===== src/rtl/frame_assembler.sv =====
// Collects audio samples into a frame and pairs each sample with the message
// bit to embed in its LSB, or its own LSB once the message has run out.
module frame_assembler #(
    parameter int BPS        = 16,
    parameter int FRAME_SIZE = 8
) (
    input  logic                      in_clk,
    input  logic                      in_rst,
    input  logic [BPS-1:0]            in_sample,
    input  logic                      in_sample_valid,
    output logic                      out_sample_ready,
    input  logic [7:0]                in_msg_byte,
    input  logic                      in_msg_valid,
    input  logic                      in_msg_last,
    output logic                      out_msg_ready,
    output logic [FRAME_SIZE*BPS-1:0] out_frame,
    output logic [FRAME_SIZE-1:0]     out_message,
    output logic                      out_enable,
    output logic                      out_valid,
    input  logic                      in_ready
);

    localparam int SLOT_W = (FRAME_SIZE > 1) ? $clog2(FRAME_SIZE) : 1;

    typedef enum logic {
        FILL,
        HOLD
    } state_t;

    state_t            state;
    state_t            state_next;
    logic [SLOT_W-1:0] slot;
    logic [7:0]        msg_buf;
    logic [3:0]        bit_cnt;
    logic              last_flag;
    logic              done;
    logic              sample_fire;
    logic              byte_fire;
    logic              frame_fire;
    logic              last_slot;
    logic [2:0]        bit_idx;
    logic              embed_bit;

    // A byte can only load once every buffered bit is consumed, so loading
    // and consuming never collide in the same cycle.
    assign out_msg_ready    = (bit_cnt == 4'd0) && !done;
    assign out_sample_ready = (state == FILL) && ((bit_cnt != 4'd0) || done);
    assign out_valid        = (state == HOLD);

    assign sample_fire = in_sample_valid && out_sample_ready;
    assign byte_fire   = in_msg_valid && out_msg_ready;
    assign frame_fire  = out_valid && in_ready;
    assign last_slot   = (slot == SLOT_W'(FRAME_SIZE - 1));

    assign bit_idx   = 3'(bit_cnt - 4'd1);
    assign embed_bit = (bit_cnt != 4'd0) ? msg_buf[bit_idx] : in_sample[0];

    always_comb begin
        state_next = state;
        case (state)
            FILL:    if (sample_fire && last_slot) state_next = HOLD;
            HOLD:    if (frame_fire) state_next = FILL;
            default: state_next = FILL;
        endcase
    end

    always_ff @(posedge in_clk or posedge in_rst) begin
        if (in_rst) begin
            state <= FILL;
        end else begin
            state <= state_next;
        end
    end

    always_ff @(posedge in_clk or posedge in_rst) begin
        if (in_rst) begin
            slot        <= '0;
            out_frame   <= '0;
            out_message <= '0;
            out_enable  <= 1'b0;
        end else begin
            if (sample_fire) begin
                slot                       <= last_slot ? '0 : slot + 1'b1;
                out_frame[slot*BPS +: BPS] <= in_sample;
                out_message[slot]          <= embed_bit;
                if (bit_cnt != 4'd0) out_enable <= 1'b1;
            end else if (frame_fire) begin
                out_enable <= 1'b0;
            end
        end
    end

    // Bits leave the buffer MSB first; done latches forever once the last
    // byte's final bit has gone out.
    always_ff @(posedge in_clk or posedge in_rst) begin
        if (in_rst) begin
            msg_buf   <= 8'd0;
            bit_cnt   <= 4'd0;
            last_flag <= 1'b0;
            done      <= 1'b0;
        end else if (byte_fire) begin
            msg_buf   <= in_msg_byte;
            bit_cnt   <= 4'd8;
            last_flag <= in_msg_last;
        end else if (sample_fire && (bit_cnt != 4'd0)) begin
            bit_cnt <= bit_cnt - 4'd1;
            if ((bit_cnt == 4'd1) && last_flag) begin
                done      <= 1'b1;
                last_flag <= 1'b0;
            end
        end
    end

endmodule


===== config.mk =====
export PLATFORM = ihp-sg13g2
export DESIGN_NAME = frame_assembler
export DESIGN_NICKNAME = d
export VERILOG_FILES = /design/src/rtl/frame_assembler.sv
export SDC_FILE = /design/constraint.sdc
export NUM_CORES = 1
export LEC_CHECK = 0
export BUFFER_PORTS_ARGS = -buffer_cell sg13g2_buf_4
export CORE_MARGIN = 20
export CORE_UTILIZATION = 57
export DETAILED_ROUTE_END_ITERATION = 12
export PLACE_DENSITY_LB_ADDON = 0.3
export SYNTH_ARGS = -nofsm -noshare
export SYNTH_HDL_FRONTEND = slang
export SYNTH_SLANG_ARGS = --single-unit

===== constraint.sdc =====
create_clock -name in_clk -period 9.5 [get_ports in_clk]
set_clock_uncertainty 0.05 [all_clocks]
set_input_delay 0.95 -clock in_clk [delete_from_list [all_inputs] [get_ports in_clk]]
set_output_delay 0.95 -clock in_clk [all_outputs]
set_load 0.005 [all_outputs]

==> metrics.yaml, run 1 <==
outcome: "finished, violations left"
violations: "max-fanout violations"
placed_cell_area_um2: 13600
finalCritPeriodShare_pct: 24.7
cts_hold_buf: 0
wl_metal3_um: 11100
final-seq-area_um2: 7590
min_path_cells: 1
rows: 37
setup_viol: 0
slew-limit-headroom_pct: 62.2
post-dp-hpwl_um: 17600
hold_path_end: "slot[2]"
core_area_um2: 19900
setup_tns_ns: 0
synth-seq-cells: 155
r2r-start: "bit_cnt[1]"
fin_area_um2: 15200
firstDrtPassIters: 4
critical_path_arrival_ns: 2.54
root_buffer: "buf_8"
tap_cells: 0
die_w_um: 183
fin_nets: 656
max_cap_viol_count: 0
initial_utilization_pct: 58.4
viasPerCell: 6.18
ant_nets: 0
gp_congestion: 0.558
crit_path_end_kind: "register"
synth.most_common_cell: "dfrbpq_1"
reg2reg_setup_slack_ns: 7.37
rsz0062_at_grt: "no"
wl_um: 23400
grt.overflow.total: 0
fmax_ghz: 0.427
synth_top_cell_by_area: "dfrbpq_1"
tritoncts: "done"
drv_slew: 0
cts.clk_slew.worst_paths_ns: 0.03
synthCells: 403
powerDensity_nw_per_um2: 191
pre_cts_slack_ns: 6.85
synth.top_cells.by_count: "dfrbpq_1, mux2_1, buf_1"
ys.flop_type: "dfrbpq_1"
clock_latency_ns: 0.36
ios: 170
postCtsSetupBuffers: 0
multi_input_area_um2: 3240
cts_resized: 0
cts_buffers: 49
cp-start-kind: "primary input"
ys_seq_area_share_pct: 65.2
dieArea_um2: 33400
final_core_util_pct: 76.1
vias: 3886
wl_per_cell_um: 37.2
synth_area_um2: 11600
wirelength_metal2_um: 12200
min_path_type: "reg -> reg"
timing.rr.end: "out_frame[119]"
grt_pass1_wl_um: 35400
clock_path_buffers: 3
antenna_found_initial: 0
drt_iter0_markers: 133
route.detailed.drc: 0
drive_gt1_share_pct: 35.3
track_usage_pct: 9.53
p_leak_nw: 461
hold_viol_final: 0
port_buffers: 169
htreeDepth: 5
fp.dieH_um: 183
reg2reg_depth: 5
synth.area.top_cells: "dfrbpq_1, mux2_1, buf_16"
n_antenna_cell: 0
synth_cell_type_count: 29
avgSynthCellArea_um2: 28.9
worst_ep_required_time_ns: 9.69
syn2layout_area_growth_pct: 30.4
synth_top_area_share_pct: 65.2
yosysWarnings: 1
clock_sinks: 155
grt_pass1_vias: 4405
wl_metal4_um: 123
drv_fanout: 1
critical_path.max_fanout: 8
worstMarginPinSlew_ns: 0.949
nFillCells: 692
grt_max_degree: 17
setup_ws_ns: 7.16
syn_nets: 433
fin_crit_ns: 2.34
ir_worst_vdd_v: 0.00429
hold_ws_ns: 0.245
critPathKind: "in -> reg"
min-delay-start: "slot[2]"
-- logic make-up after synthesis --
| kind of cell | Yosys count | share of synthesized area (%) |
|---|---|---|
| flip-flops | 155 | 65.2 |
| multiplexers | 148 | 23.2 |
| buffers and inverters | 48 | 6.94 |
| AND/OR/NAND/NOR | 38 | 3.26 |
| AO/OA/AOI/OAI | 11 | 0.935 |
| XOR/XNOR | 3 | 0.374 |
-- power breakdown --
group          switching [mW]  internal [mW]  total [mW]
registers               0.147           1.33        1.47
clock network           0.221          0.500       0.721
logic                   0.224          0.485       0.709
-- registers in the layout (all words and copies together), names as in the netlist --
name,cells
out_frame,128
out_message,8
bit_cnt,4
out_valid,1
slot,3
last_flag,1
done,1
msg_buf,8
out_enable,1
-- stage by stage --
step / std cells / power [mW]
detailed placement: 575 / 2.19
CTS: 629 / 2.92
global placement: 575 / 2.17
finish: 629 / 2.90
global route: 629 / 3.02
floorplan: 403 / 1.78
-- area by class of cell --
type	instances	share of cell area, %
inverter	6	0.215
timing repair buffer	214	18.3
multi-input combinational	200	21.3
clock inverter	5	0.179
clock buffer	49	9.91
sequential	155	50.0
-- worst max path at each step --
stage / from / end / slack (ns) / cells after the start
3_3_place_gp: in_sample_valid / out_frame[126] / 6.96 / 5
6_report: in_sample_valid / out_frame[119] / 7.16 / 5
2_1_floorplan: in_rst / bit_cnt[0] / 5.65 / 1
4_1_cts: in_sample_valid / out_frame[119] / 7.22 / 5
5_1_grt: in_sample_valid / out_frame[119] / 7.11 / 5
3_5_place_dp: in_sample_valid / out_frame[121] / 6.85 / 5
-- worst max-delay path: stages --
cell and delay, ns:
buf_4 0.08, o21ai_1 0.16, nor3_1 0.78, buf_1 0.35
mux2_1 0.21
-- metal layers --
metal   part of all wire [%]  GRT usage, %  vias to the layer above
Metal5                     0             0                        -
Metal4                  0.53        0.0135                        0
Metal3                    47          16.0                       33
Metal2                    52          22.9                     1871
Metal1                     -             -                     1982
-- placed cells by master, fill, tap and decap left out, types with 2 or more instances in the layout --
master,instances
a21o_1,2
mux2_1,147
or4_1,2
nor3_1,8
xor2_1,2
buf_8,33
buf_1,45
buf_4,169
nor2_1,3
buf_16,16
nand2b_1,6
or4_2,2
nor2b_1,3
dfrbpq_1,155
nand2_1,6
inv_1,11
a21oi_1,2
or2_1,2
o21ai_1,6
(Power assumes the default switching activity.)
==> run 2, diff against run 1 <==
CORE_UTILIZATION = 48   (was 57)
clock period = 2.05 ns   (was 9.5 ns; I/O delays follow)
==> run 2 against run 1 <==
The run still ends with max-fanout violations unresolved. Clock power grew to 4.6 times the previous value. Die area increased by 15%. Sequential share of layout area fell by 1.4 points. Worst setup slack got worse by 6.8 ns. Sequential power rose to 4.6 times the previous value. Critical path depth rose by 1. Total power increased to 4.6 times the previous value. Critical path type is now reg -> reg. Largest power group unchanged. Highest routed layer unchanged.
==> metrics.yaml, run 2 (synthesis results as in run 1) <==
fp.dieH_um: 196  # +7.0%
layout_common_cells: "buf_4, dfrbpq_1, mux2_1, buf_1, buf_8"
grt.overflow.total: 0  # unchanged
crit_path_end_kind: "register"
die_w_um: 196  # +7.0%
finalCritPeriodShare_pct: 81.4
wl_per_cell_um: 36.5  # -2.0%
max_cap_viol_count: 0  # unchanged
clock_latency_ns: 0.37  # about the same
critPathKind: "reg -> reg"
tap_cells: 0  # unchanged
slew-limit-headroom_pct: 81.1  # +19 points
fin_crit_ns: 1.67
largest_reg_flops: 128  # unchanged
powerDensity_nw_per_um2: 863  # +350%
power.share.combinational_pct: 24.7  # +0.3 points
p_int_mw: 10.7  # +360%
min_path_type: "in -> reg"
cts.clk_slew.worst_paths_ns: 0.02  # about the same
root_buffer: "buf_8"
final_common_cell: "buf_4"
regMostFlops: "out_frame"
firstDrtPassIters: 4  # unchanged
setup_tns_ns: 0  # unchanged
tritoncts: "done"
hold_viol_final: 0  # unchanged
fmax_ghz: 0.599
rsz0062_at_grt: "no"
ant_nets: 0  # unchanged
worstMarginPinSlew_ns: 0.474  # -0.475 ns
grt_max_degree: 17  # unchanged
htreeDepth: 5  # unchanged
power_frac_clock_pct: 24.7  # about the same
clock_sinks: 155  # unchanged
route.detailed.drc: 0  # unchanged
core_area_um2: 23500  # +18%
rows: 40  # +8.1%
drv_slew: 0  # unchanged
dieArea_um2: 38300  # +15%
wl_um: 24000  # +2.5%
multi_input_area_um2: 3240  # unchanged
initial_utilization_pct: 49.5  # -8.9 points
drv_fanout: 1  # unchanged
outcome: "finished, violations left"
clock_path_buffers: 3  # unchanged
syn2layout_area_growth_pct: 34.2
antenna_found_initial: 0  # unchanged
post-dp-hpwl_um: 18000  # +2.5%
cts_buffers: 49  # unchanged
cp-start-kind: "register"
critical_path.max_fanout: 8  # unchanged
n_antenna_cell: 0  # unchanged
pre_cts_slack_ns: 0.381  # -6.47 ns
gp_congestion: 0.574  # +2.8%
nFillCells: 987  # +43%
viasPerCell: 5.94  # -3.9%
port_buffers: 169  # unchanged
p_switching_mw: 2.73  # +360%
final-seq-area_um2: 7590  # unchanged
critical_path_arrival_ns: 1.86  # -0.68 ns
fin_nets: 685  # +4.4%
worst_ep_required_time_ns: 2.24  # -7.45 ns
drive_gt1_share_pct: 34.7  # -0.64 points
grt_pass1_vias: 4441  # +0.82%
p_sw_share_pct: 20.3  # -0.089 points
violations: "max-fanout violations"
vias: 3906  # +0.51%
reg_top3: "out_frame: 128 flops, msg_buf: 8 flops, out_message: 8 flops"
p_seq_share_pct: 50.6  # -0.2 points
setup_viol: 0  # unchanged
setup_ws_ns: 0.381  # -6.78 ns
grt_pass1_wl_um: 35800  # +1.1%
track_usage_pct: 8.46  # -1.1 points
ir_worst_vdd_v: 0.0154  # +260%
ios: 170  # unchanged
p_leak_nw: 658  # +43%
drt_iter0_markers: 161  # +21%
-- run 2: cell types whose count changed in the layout (fill, tap and decap cells not counted) --
cell	delta
inv_2	+1
buf_1	-1
dlygate4sd3_1	+25
buf_2	+5
inv_1	-1
-- run 2: final timing paths --
path                               from        endpoint  slack [ns]  depth (start not counted)
setup reg to reg             bit_cnt[1]  out_message[7]        0.38                          6
hold / removal             in_sample[6]  out_frame[118]        0.02                          2
hold reg to reg                 slot[2]         slot[2]        0.26                          1
max in group asynchronous        in_rst    out_frame[7]        1.24                          5
min in group asynchronous        in_rst   out_frame[43]        0.20                          3
setup / recovery             bit_cnt[1]  out_message[7]        0.38                          6
-- run 2: repair_timing --
item | CTS | global route
setup endpoints to repair | 0 | 0
endpoints found under the hold margin | 75 | 5
setup buffers | 0 | 0
gates resized for setup | 0 | 0
hold buffers | 24 | 1
-- run 2: power by group through the flow --
| stage | combinational, mW | sequential, mW | clock (mW) |
|---|---|---|---|
| 2_1_floorplan | 1.63 | 6.60 | 0 |
| 3_3_place_gp | 3.28 | 6.81 | 0 |
| 3_5_place_dp | 3.35 | 6.84 | 0 |
| 4_1_cts | 3.39 | 6.84 | 3.35 |
| 5_1_grt | 3.59 | 6.95 | 3.48 |
| 6_report | 3.33 | 6.82 | 3.33 |
-- run 2: cell type report --
class / instances / share of cell area [%]
clock inverters: 5 / 0.174
clock buffers: 49 / 9.63
inverters: 6 / 0.221
flip-flops and latches: 155 / 48.6
multi-input cells: 200 / 20.7
repair buffers: 243 / 20.7
-- run 2: metrics by stage --
step	util [%]	total power [mW]	hold slack, ns	instance area, um^2	cells
6_report	66.4	13.5	0.0234	15600	658
5_1_grt	66.4	14.0	0.00836	15600	658
4_1_cts	66.4	13.6	0.0000785	15600	657
3_5_place_dp	58.2	10.2	0.253	13700	579
3_3_place_gp	58.2	10.1	0.226	13700	579
2_1_floorplan	-	8.23	0.215	11600	403
-- run 2: routing by layer --
metal	vias up	GRT usage, %	routed length [um]
Metal5	-	0	0
Metal3	21	14.3	11400
Metal4	0	0	108
Metal1	2028	-	-
Metal2	1857	20.1	12500
-- run 2: critical path: stages, from the launching register on --
cell	delay, ns
dfrbpq_1	0.24
or4_2	0.28
o21ai_1	0.26
nor3_1	0.11
buf_1	0.21
buf_1	0.22
mux2_1	0.17
==> run 3, diff against run 2 <==
CORE_UTILIZATION = 53   (was 48)
clock period = 1.7 ns   (was 2.05 ns; I/O delays follow)
==> run 3 against run 2 <==
The run still ends with max-fanout violations unresolved. Maximum frequency is 8.9% higher. Clock power is 21% higher. Hold slack better by 0.087 ns. Total power is 21% higher. Final cell count is 1.4% higher.
==> metrics.yaml, run 3 (synthesis results as in run 1) <==
setup_tns_ns: 0  # unchanged
cp-start-kind: "register"
gp_congestion: 0.585  # +1.8%
cts_buffers: 49  # unchanged
min_path_type: "in -> async"
fin_nets: 694  # +1.3%
postCtsSetupBuffers: 0  # unchanged
grt_pass1_vias: 4521  # +1.8%
reg_top3: "out_frame: 128 flops, msg_buf: 8 flops, out_message: 8 flops"
cts_resized: 0  # unchanged
placed_cell_area_um2: 13800  # +0.57%
largest_reg_flops: 128  # unchanged
layout_common_cells: "buf_4, dfrbpq_1, mux2_1, buf_1, buf_8"
port_buffers: 169  # unchanged
clock_latency_ns: 0.36  # about the same
wl_um: 24500  # +2.0%
cp_cell_sequence: "or4_2 > o21ai_1 > nor3_1 > buf_4 > mux2_1"
critical_path.max_fanout: 7  # -1
clock_path_buffers: 3  # unchanged
ios: 170  # unchanged
cts.clk_slew.worst_paths_ns: 0.03  # about the same
drive_gt1_share_pct: 35.4  # +0.73 points
final_core_util_pct: 74.2  # +7.7 points
tritoncts: "done"
dieArea_um2: 35400  # -7.5%
pre_cts_slack_ns: 0.160  # -0.221 ns
grt.overflow.total: 0  # unchanged
max_stage_delay_ns: 0.46  # +0.18 ns
hold_viol_final: 0  # unchanged
startpoint: "bit_cnt[2]"
crit_slowest_cell: "nor3_1"
clock_sinks: 155  # unchanged
viasPerCell: 6.00  # +1.1%
reg2reg_setup_slack_ns: 0.17  # -0.21 ns
slew-limit-headroom_pct: 79.8  # -1.3 points
htreeDepth: 5  # unchanged
crit_path_end_kind: "register"
timing.rr.end: "out_frame[17]"
vias: 4001  # +2.4%
r2r-start: "bit_cnt[2]"
ir_worst_vdd_v: 0.00687  # -55%
final_common_cell: "buf_4"
n_antenna_cell: 0  # unchanged
multi_input_area_um2: 3240  # unchanged
fin_crit_ns: 1.53  # -0.137 ns
post-dp-hpwl_um: 18100  # +0.71%
wl_metal4_um: 412  # +280%
rsz0062_at_grt: "no"
critPathKind: "reg -> reg"
power_mw: 16.4  # +21%
grt_max_degree: 17  # unchanged
final-seq-area_um2: 7590  # unchanged
drv_slew: 0  # unchanged
crit_end: "out_frame[17]"
drt_iter0_markers: 141  # -12%
p_leak_nw: 514  # -22%
regMostFlops: "out_frame"
syn2layout_area_growth_pct: 35.3
rows: 38  # -5.0%
wl_metal3_um: 11600  # +2.0%
initial_utilization_pct: 54.8  # +5.3 points
grt_pass1_wl_um: 36500  # +2.0%
setup_viol: 0  # unchanged
firstDrtPassIters: 4  # unchanged
wl_per_cell_um: 36.7  # +0.65%
wirelength_metal2_um: 12500  # -0.41%
outcome: "finished, violations left"
critical_path_arrival_ns: 1.72  # -0.14 ns
worst_ep_required_time_ns: 1.89  # -0.35 ns
nFillCells: 791  # -20%
fmax_ghz: 0.653  # +8.9%
ant_nets: 0  # unchanged
finalCritPeriodShare_pct: 90.1  # +8.7 points
core_area_um2: 21200  # -9.7%
violations: "max-fanout violations"
tap_cells: 0  # unchanged
root_buffer: "buf_8"
track_usage_pct: 9.31  # +0.85 points
reg2reg_depth: 5  # -1
max_cap_viol_count: 0  # unchanged
fp.dieH_um: 188  # -3.8%
die_w_um: 188  # -3.8%
fin_area_um2: 15700  # +0.81%
setup_ws_ns: 0.168  # -0.213 ns
powerDensity_nw_per_um2: 1040  # +20%
drv_fanout: 1  # unchanged
antenna_found_initial: 0  # unchanged
route.detailed.drc: 0  # unchanged
worstMarginPinSlew_ns: 0.506  # +0.0319 ns
[run 3: cell count changes in the layout (fill, tap and decap cells not counted)]
cell           previous run  this run
buf_2                     5        10
buf_4                   169       172
dlygate4sd3_1            25        28
buf_1                    44        42
inv_2                     1         0
inv_4                     0         1
[run 3: worst min-delay path by stage]
stage / start / endpoint / slack (ns) / cells after the start
floorplan: slot[2] / slot[2] / 0.21 / 1
global placement: slot[2] / slot[2] / 0.23 / 1
detailed placement: slot[2] / slot[2] / 0.24 / 1
CTS: in_rst / out_frame[5] / 0.10 / 3
global route: in_rst / out_frame[5] / 0.1 / 3
finish: in_rst / out_frame[5] / 0.11 / 3
[run 3: through the flow]
step | hold WS [ns] | cells
2_1_floorplan | 0.215 | 403
6_report | 0.111 | 667
5_1_grt | 0.0964 | 667
4_1_cts | 0.103 | 667
3_5_place_dp | 0.244 | 585
3_3_place_gp | 0.229 | 585
[run 3: layout make-up]
cell class	instances	share of cell area [%]
inverter	6	0.242
sequential	155	48.2
clock inverter	5	0.173
clock buffer	49	9.55
multi-input combinational	200	20.6
timing repair buffer	252	21.3
[run 3: repair_timing]
| action | in CTS | in global routing |
|---|---|---|
| endpoints found under the hold margin | 132 | 0 |
| hold buffers | 28 | 0 |
| setup endpoints to repair | 0 | 0 |
[run 3: power breakdown]
part / total, mW / switching, mW / internal, mW
clock network: 4.02 / 1.23 / 2.79
logic: 4.12 / 1.32 / 2.79
registers: 8.22 / 0.799 / 7.42
total: 16.4 / 3.35 / 13.0
[run 3: worst max-delay path: cells and delay by family, from the launching register on]
family | cells | cell delay (ns)
and+or+nand+nor | 2 | 0.58
buffers and inverters | 1 | 0.28
AOI/OAI and AO/OA | 1 | 0.16
muxes | 1 | 0.18
DFF | 1 | 0.18
[run 3: layer usage]
metal   part of all wire, %  global-route usage [%]  up-vias
Metal5                0.025                       0        -
Metal2                   51                    22.0     1881
Metal3                   47                    15.8       62
Metal1                    -                       -     2054
Metal4                  1.7                       0        4
